### src/rtl/te_sched_pkg.sv
// Shared types and defaults for the tracking-engine FIFO scheduler.
package te_sched_pkg;

  typedef enum logic [2:0] {
    IDLE,
    REWIND,
    READ,
    WAIT_LAST,
    WAIT_DONE,
    SKIP
  } sched_state_t;

  localparam int unsigned DEF_CH_NUM         = 8;
  localparam int unsigned DEF_TIMEOUT_CYCLES = 4096;

endpackage

### src/rtl/te_sched_prio_enc.sv
// Lowest-set-bit encoder: picks the next pending channel in ascending order.
module te_sched_prio_enc
  import te_sched_pkg::*;
#(
  parameter int unsigned CH_NUM       = DEF_CH_NUM,
  parameter int unsigned CH_IDX_WIDTH = 3
) (
  input  logic [CH_NUM-1:0]       mask,
  output logic [CH_IDX_WIDTH-1:0] idx
);

  logic found;

  always_comb begin
    idx   = '0;
    found = 1'b0;
    for (int unsigned i = 0; i < CH_NUM; i++) begin
      if (mask[i] && !found) begin
        idx   = CH_IDX_WIDTH'(i);
        found = 1'b1;
      end
    end
  end

endmodule

### src/rtl/te_fifo_sched.sv
// Round-robin scheduler sharing one tracking-engine FIFO block across correlator channels.
// Optional watchdog: define TE_SCHED_TIMEOUT_EN.
module te_fifo_sched
  import te_sched_pkg::*;
#(
  parameter int unsigned CH_NUM         = DEF_CH_NUM,
  parameter int unsigned CH_IDX_WIDTH   = 3,
  parameter int unsigned BLK_CNT_WIDTH  = 16,
  parameter int unsigned TIMEOUT_CYCLES = DEF_TIMEOUT_CYCLES
) (
  input  logic                     clk,
  input  logic                     rst_b,
  input  logic                     te_enable,
  input  logic [CH_NUM-1:0]        channel_enable,
  input  logic                     fifo_ready,
  input  logic                     fifo_last_data,
  output logic                     fifo_read,
  output logic                     fifo_rewind,
  output logic                     fifo_skip,
  output logic                     ch_start,
  output logic [CH_IDX_WIDTH-1:0]  ch_index,
  input  logic                     ch_done,
  output logic                     round_done,
  output logic                     busy,
  output logic [BLK_CNT_WIDTH-1:0] block_count,
  output logic                     timeout_err
);

  sched_state_t            state, state_nxt;
  logic [CH_NUM-1:0]       pending;
  logic [CH_NUM-1:0]       remaining;
  logic [CH_IDX_WIDTH-1:0] next_idx;
  logic                    done_seen;
  logic                    chan_fin;
  logic                    abort;
  logic                    tmo;

  te_sched_prio_enc #(
    .CH_NUM      (CH_NUM),
    .CH_IDX_WIDTH(CH_IDX_WIDTH)
  ) u_prio_enc (
    .mask(pending),
    .idx (next_idx)
  );

  assign remaining = pending & ~(CH_NUM'(1) << ch_index);
  assign abort     = (state != IDLE) && !te_enable;

  always_comb begin
    state_nxt = state;
    chan_fin  = 1'b0;
    if (abort) begin
      state_nxt = IDLE;
    end else begin
      case (state)
        IDLE:
          if (te_enable && fifo_ready) state_nxt = (|channel_enable) ? REWIND : SKIP;
        REWIND: state_nxt = READ;
        READ:   state_nxt = WAIT_LAST;
        WAIT_LAST:
          if (tmo) begin
            chan_fin  = 1'b1;
            state_nxt = (|remaining) ? REWIND : SKIP;
          end else if (fifo_last_data) begin
            state_nxt = WAIT_DONE;
          end
        WAIT_DONE:
          if (ch_done || done_seen || tmo) begin
            chan_fin  = 1'b1;
            state_nxt = (|remaining) ? REWIND : SKIP;
          end
        SKIP:    state_nxt = IDLE;
        default: state_nxt = IDLE;
      endcase
    end
  end

  always_ff @(posedge clk or negedge rst_b) begin
    if (!rst_b) begin
      state       <= IDLE;
      pending     <= '0;
      ch_index    <= '0;
      done_seen   <= 1'b0;
      block_count <= '0;
    end else begin
      state <= state_nxt;
      if (abort) begin
        pending   <= '0;
        done_seen <= 1'b0;
      end else begin
        case (state)
          IDLE:      if (te_enable && fifo_ready) pending <= channel_enable;
          REWIND:    begin
            ch_index  <= next_idx;
            done_seen <= 1'b0;
          end
          // ch_done coinciding with the last sample must not be lost
          WAIT_LAST: if (fifo_last_data) done_seen <= ch_done;
          SKIP:      block_count <= block_count + 1'b1;
          default:   ;
        endcase
        if (chan_fin) begin
          pending   <= remaining;
          done_seen <= 1'b0;
        end
      end
    end
  end

  assign busy        = (state != IDLE);
  assign fifo_rewind = (state == REWIND);
  assign fifo_read   = (state == READ);
  assign ch_start    = (state == READ);
  assign fifo_skip   = (state == SKIP) && te_enable;
  assign round_done  = fifo_skip;

`ifdef TE_SCHED_TIMEOUT_EN
  localparam int unsigned TW = (TIMEOUT_CYCLES > 2) ? $clog2(TIMEOUT_CYCLES) : 1;

  logic [TW-1:0] wd_cnt;
  logic          in_wait;
  logic          tmo_err;

  assign in_wait = (state == WAIT_LAST) || (state == WAIT_DONE);
  assign tmo     = in_wait && (wd_cnt == TW'(TIMEOUT_CYCLES - 1));

  always_ff @(posedge clk or negedge rst_b) begin
    if (!rst_b) begin
      wd_cnt  <= '0;
      tmo_err <= 1'b0;
    end else begin
      if (state_nxt != state) wd_cnt <= '0;
      else if (in_wait)       wd_cnt <= wd_cnt + 1'b1;
      if (tmo) tmo_err <= 1'b1;
    end
  end

  assign timeout_err = tmo_err;
`else
  logic unused_timeout;

  assign unused_timeout = ^TIMEOUT_CYCLES;
  assign tmo            = 1'b0;
  assign timeout_err    = 1'b0;
`endif

endmodule

### config.mk
export PLATFORM = ihp-sg13g2
export DESIGN_NAME = te_fifo_sched
export DESIGN_NICKNAME = d
export VERILOG_FILES = /design/src/rtl/te_sched_pkg.sv /design/src/rtl/te_sched_prio_enc.sv /design/src/rtl/te_fifo_sched.sv
export SDC_FILE = /design/constraint.sdc
export NUM_CORES = 1
export LEC_CHECK = 0
export BUFFER_PORTS_ARGS = -buffer_cell sg13g2_buf_2
export CORE_MARGIN = 35
export CORE_UTILIZATION = 55
export DETAILED_ROUTE_END_ITERATION = 7
export PLACE_DENSITY = 0.81
export SLEW_MARGIN = 25
export SYNTH_ARGS = -nofsm -noshare
export SYNTH_HDL_FRONTEND = slang
export SYNTH_SLANG_ARGS = --single-unit
### constraint.sdc
create_clock -name clk -period 2.6 [get_ports clk]
set_clock_uncertainty 0.05 [all_clocks]
set_input_delay 0.26 -clock clk [delete_from_list [all_inputs] [get_ports clk]]
set_output_delay 0.26 -clock clk [all_outputs]
set_load 0.01 [all_outputs]
==> results of run 1 <==
## flip-flops by register name, summed over array words and instances (netlist names)
signal       cells
block_count     16
ch_index         3
pending          8
done_seen        1
state            3
## worst reg2reg max path: stages (launching register included)
cell and delay [ns]:
dfrbpq_1 0.22, nand2b_2 0.17, nor4_2 0.26, nand4_1 0.33, nor3_1 0.17, xnor2_1 0.12
## worst paths after layout
| path | endpoint | slack [ns] | depth (start not counted) |
|---|---|---|---|
| worst max-delay path | block_count[14] | 1.17 | 5 |
| worst min-delay path | block_count[14] | 0.17 | 1 |
| worst max register to register | block_count[14] | 1.17 | 5 |
| worst min register to register | block_count[15] | 0.23 | 1 |
| max in group asynchronous | pending[1] | 1.80 | 3 |
| min in group clk | pending[5] | 0.17 | 3 |
## stage by stage
stage	std cells	utilization	total power [mW]
finish	255	0.668	1.47
global route	255	0.668	1.56
CTS	255	0.668	1.48
detailed placement	245	0.643	1.24
global placement	245	0.643	1.24
floorplan	205	-	1.11
## logic make-up after synthesis
kind of cell,Yosys count
and+or+nand+nor,86
AOI/OAI and AO/OA,37
muxes,1
DFF,31
other,1
xor gates and xnor gates,16
buffers and inverters,33
## power groups by stage
stage          combinational, mW  sequential, mW  clock (mW)
2_1_floorplan              0.263           0.848           0
3_3_place_gp               0.391           0.847           0
3_5_place_dp               0.395           0.849           0
4_1_cts                    0.398           0.843       0.239
5_1_grt                    0.446           0.853       0.258
6_report                   0.396           0.843       0.231
## cells in the mapped netlist
cell type	number	area share
dfrbpq_1	31	0.48
nand2_1	9	0.021
or2_1	2	0.0057
nand2b_2	1	0.0046
nand2b_1	5	0.014
nor2_1	20	0.046
buf_1	8	0.018
buf_8	2	0.015
or4_1	1	0.0046
nand2_2	2	0.0069
nand3b_1	2	0.0080
nand3_1	7	0.020
a21o_1	3	0.012
mux2_1	1	0.0057
a22oi_1	1	0.0034
and2_1	3	0.0086
xnor2_1	9	0.041
nor4_1	5	0.017
a221oi_1	2	0.0091
and3_1	3	0.012
nor2b_1	8	0.023
a21oi_1	9	0.026
or3_2	1	0.0046
nor3_1	9	0.026
inv_1	23	0.039
nor4_2	2	0.014
o21ai_1	22	0.063
tielo	1	0.0023
nand4_1	6	0.021
xor2_1	7	0.032
## metal layers
layer	part of all wire	wire (um)	track usage	vias to the layer above
Metal1	-	-	-	813
Metal2	0.53	3260	0.0943	645
Metal3	0.46	2830	0.0683	15
Metal4	0.012	72	0	0
Metal5	0	0	0	-
## final cells by class
cell class / count / area share
clock buffers: 9 / 0.0359
flip-flops and latches: 31 / 0.417
inverters: 23 / 0.0344
multi-input cells: 140 / 0.390
tie cells: 1 / 0.00199
clock inverters: 1 / 0.00150
repair buffers: 50 / 0.119
==> qor.yml, run 1 <==
antenna_found_initial: 0
switching_share: 0.269
drv_fanout: 0
slew_headroom: 0.879
drv_cap: 0
drive_above_1_share: 0.208
synth_nets: 219
synth_comb_area_leader: "simple AND/OR/NAND/NOR gates"
num_rows: 19
hp-class: "in -> async"
num_vias: 1473
cpMaxStageDelayCell: "nand4_1"
fin_crit_sh: 0.552
period_minus_slack_ns: 1.43
fmax_ghz: 0.697
hold_viol: 0
drc: 0
cts_max_level: 3
areaGrowthSynthToFinish_pct: 14.6
p_sw_mw: 0.395
clkLatencyLatePin_ns: 0.21
fin_setup_tns_ns: 0
grt_max_degree: 9
ir_worst_vdd_v: 0.00508
grt_pass1_wl_mm: 9.53
setup_ws_ns: 1.17
cts.sinks: 31
die_h_um: 146
dieWidth_um: 146
p_clk_frac: 0.157
cts_setup_buffers: 0
cp_max_fo: 6
leakage_nw: 134
place_congestion: 0.518
n_tap_cell: 0
place_hpwl_mm: 5.04
worst-path-buf-inv: 0
viasPerCell: 5.78
setup_viol: 0
core_area_sq_um: 5450
drt-total-wl_mm: 6.16
path_class: "reg -> reg"
n_antenna_cell: 0
holdWs_ns: 0.166
clk_pin_slew_ns: 0.04
final_cell_mix: "buf_2 (38), dfrbpq_1 (31), inv_1 (24)"
fin_nets: 270
combPwrFrac: 0.269
synthSimpleGateAreaFrac: 0.255
crit_path_start_kind: "flop"
ant_nets: 0
path_delay_family: "simple AND/OR/NAND/NOR gates"
synth_warnings: 1
multiInputGateArea_sq_um: 1420
ys_seq_elements: 31
layout_commonest_cell: "buf_2"
path_cells: "nand2b_2 > nor4_2 > nand4_1 > nor3_1 > xnor2_1"
start_util: 0.583
fillCellCount: 265
clockBufferDepth: 2
seq_area_sq_um: 1520
drt_iter0_drc: 85
muxShareOfSynthArea: 0.00571
end_kind: "flop"
drv_slew: 0
cp_data_required_time_ns: 2.64
synth_xor_area_frac: 0.0731
wire_per_inst_um: 24.2
synthCells: 205
postSynthAreaPerCell_sq_um: 15.5
reg2reg_from: "state[1]"
powerDensity_nw_per_um2: 404
place_ws_ns: 1.14
tightest_slew_ns: 0.302
status: "finished clean"
io_pins: 40
cp.arrival_ns: 1.47
critPathMaxStageDelay_ns: 0.33
final_cell_area_sq_um: 3640
crit_path_start: "state[1]"
hold_buffers: 0
rsz0062_at_grt: "no"
grt_pass1_vias: 1556
power.internal_mw: 1.08
post_dp_cell_area_sq_um: 3500
postCtsResizedCells: 0
io_buffer_count: 38
cts-root-buf: "buf_4"
grt_usage: 0.0400
p_seq_frac: 0.573
firstDrtPassIters: 4
ys_seq_area_frac: 0.478
synth_compound_area_frac: 0.113
overflow: 0
ys_types: 30
dieArea_sq_um: 21300
cts_buffers: 9
syn_area_sq_um: 3180
cts_tree: "built"
Note: power is estimated with default switching activity, not from simulation.
==> run 2: changes to the inputs <==
--- a/config.mk
+++ b/config.mk
@@ -7,9 +7,9 @@
 export LEC_CHECK = 0
 export BUFFER_PORTS_ARGS = -buffer_cell sg13g2_buf_2
 export CORE_MARGIN = 35
-export CORE_UTILIZATION = 55
+export CORE_UTILIZATION = 50
 export DETAILED_ROUTE_END_ITERATION = 7
-export PLACE_DENSITY = 0.81
+export PLACE_DENSITY = 0.78
 export SLEW_MARGIN = 25
 export SYNTH_ARGS = -nofsm -noshare
 export SYNTH_HDL_FRONTEND = slang
==> constraint.sdc (replaced) <==
create_clock -name clk -period 1.25 [get_ports clk]
set_clock_uncertainty 0.05 [all_clocks]
set_input_delay 0.125 -clock clk [delete_from_list [all_inputs] [get_ports clk]]
set_output_delay 0.125 -clock clk [all_outputs]
set_load 0.01 [all_outputs]
==> run 2 against run 1 <==
Net effect: power is 110% higher; sequential cell count stayed put; critical path depth up 1; worst hold slack lost 0.13 ns; fmax increased by 21%; sequential share of layout area down 0.83 points; final cell count is 3.9% higher; highest routed layer unchanged; combinational power is 110% higher; critical path type unchanged; die area increased by 5.1%; non-clock buffer count is 10 higher.
==> qor.yml, run 2 (same netlist as run 1, synthesis figures left out) <==
status: "finished clean"  # unchanged
cts_max_level: 3  # unchanged
num_rows: 20  # was 19
fin_crit_sh: 0.951  # was 0.552
drt-total-wl_mm: 6.53  # was 6.16 mm
setup_viol: 0  # unchanged
io_pins: 40  # unchanged
r2r_slack_ns: 0.06  # was 1.17 ns
n_antenna_cell: 0  # unchanged
path_cells: "nand2_2 > nor4_2 > nand4_1 > buf_2 > nor4_2 > xor2_1"  # was nand2b_2 > nor4_2 > nand4_1 > nor3_1 > xnor2_1
metal2_length_mm: 3.61  # was 3.26 mm
crit_path_start_kind: "flop"  # unchanged
clkLatencyLatePin_ns: 0.21  # about the same
reg.largest.list: "block_count x16, pending x8"  # unchanged
cpMaxStageDelayCell: "dfrbpq_2"  # was nand4_1
final_util: 0.622  # was 0.668
slew_headroom: 0.906  # was 0.879
cp.arrival_ns: 1.23  # was 1.47 ns
areaGrowthSynthToFinish_pct: 17.3  # was 14.6%
grt_pass1_vias: 1590  # was 1556
drive_above_1_share: 0.219  # was 0.208
grt_usage: 0.0405  # was 0.0400
io_buffer_count: 38  # unchanged
largest-register: "block_count"  # unchanged
crit_top_cell: "nor4_2"
metal4_length_um: 45  # was 72 um
place_congestion: 0.537  # was 0.518
cts-root-buf: "buf_4"  # unchanged
n_tap_cell: 0  # unchanged
viasPerCell: 5.82  # was 5.78
worst-r2r-cell-count: 6  # was 5
metal3_length_mm: 2.88  # was 2.83 mm
clockBufferDepth: 2  # unchanged
antenna_found_initial: 0  # unchanged
cts_tree: "built"  # unchanged
core_area_sq_um: 5990  # was 5450 sq um
drc: 0  # unchanged
drt_iter0_drc: 100  # was 85
cp_max_fo: 6  # unchanged
place_hpwl_mm: 5.36  # was 5.04 mm
dieWidth_um: 150  # was 146 um
drv_cap: 0  # unchanged
firstDrtPassIters: 4  # unchanged
dieArea_sq_um: 22400  # was 21300 sq um
path_delay_family: "simple AND/OR/NAND/NOR gates"  # unchanged
ir_worst_vdd_v: 0.0110  # was 0.00508 V
grt_pass1_wl_mm: 10.1  # was 9.53 mm
critPathMaxStageDelay_ns: 0.22  # was 0.33 ns
p_total_mw: 3.10  # was 1.47 mW
grt_max_degree: 9  # unchanged
cts.sinks: 31  # unchanged
overflow: 0  # unchanged
period_minus_slack_ns: 1.19  # was 1.43 ns
die_h_um: 150  # was 146 um
powerDensity_nw_per_um2: 832  # was 404 nW/um^2
hold_depth: 3
wire_per_inst_um: 24.6  # was 24.2 um
start_util: 0.531  # was 0.583
cts_buffers: 9  # unchanged
cp_data_required_time_ns: 1.29  # was 2.64 ns
end_kind: "flop"  # unchanged
drv_fanout: 0  # unchanged
largest_reg_flops: 16  # unchanged
fmax_ghz: 0.841  # was 0.697 GHz
path_class: "reg -> reg"  # unchanged
final_cell_mix: "buf_2 (39), dfrbpq_1 (28), inv_1 (24)"  # was buf_2 (38), dfrbpq_1 (31), inv_1 (24)
path_depth: 6  # was 5
worst-path-buf-inv: 1  # was 0
leakage_nw: 155  # was 134 nW
num_vias: 1541  # was 1473
hold_viol: 0  # unchanged
hp-class: "in -> reg"  # was in -> async
fin_nets: 280  # was 270
layout_commonest_cell: "buf_2"  # unchanged
tightest_slew_ns: 0.237  # was 0.302 ns
drv_slew: 0  # unchanged
ant_nets: 0  # unchanged
clk_pin_slew_ns: 0.04  # about the same
[run 2: changes by cell type in the layout (fill, tap and decap cells not counted), sizes merged]
cell  delta
buf     +10
[run 2: timing repair]
action	CTS	global route
hold buffers	0	0
gates resized for setup	0	5
endpoints found under the setup margin	0	5
setup buffers	0	1
[run 2: power by group]
part           internal (mW)  switching (mW)
registers               1.62           0.156
clock network          0.265           0.224
logic                  0.374           0.462
[run 2: metal layers]
layer / part of all wire / GRT usage / vias up
Metal5: 0 / 0 / -
Metal1: - / - / 833
Metal3: 0.44 / 0.0644 / 12
Metal4: 0.0069 / 0 / 0
Metal2: 0.55 / 0.102 / 696
[run 2: layout make-up]
| class | count | area, sq um |
|---|---|---|
| fill | 344 | 2260 |
| sequential | 31 | 1520 |
| multi-input combinational | 140 | 1430 |
| timing repair buffer | 60 | 506 |
| clock buffer | 9 | 131 |
| inverter | 23 | 125 |
| tie | 1 | 7.26 |
| clock inverter | 1 | 5.44 |
[run 2: worst paths after layout]
check,startpoint,endpoint
worst max-delay path,state[2],block_count[15]
worst min-delay path,channel_enable[5],pending[5]
worst max register to register,state[2],block_count[15]
worst min register to register,block_count[15],block_count[15]
max in group asynchronous,rst_b,state[1]
min in group asynchronous,rst_b,state[2]
[run 2: metrics by stage]
stage | hold WS (ns) | setup WS (ns) | area, sq um | TNS [ns] | std cells
2_1_floorplan | 0.172 | -0.00378 | 3180 | -0.00378 | 205
3_3_place_gp | 0.218 | 0.0891 | 3570 | 0 | 254
3_5_place_dp | 0.227 | 0.0464 | 3570 | 0 | 254
4_1_cts | 0.0319 | 0.0269 | 3710 | 0 | 264
5_1_grt | 0.0358 | -0.000406 | 3730 | -0.000406 | 265
6_report | 0.0380 | 0.0611 | 3730 | 0 | 265
[run 2: tightest hold or removal path: stages]
cell and delay, ns:
buf_2 0.06, inv_1 0.03, o21ai_1 0.05
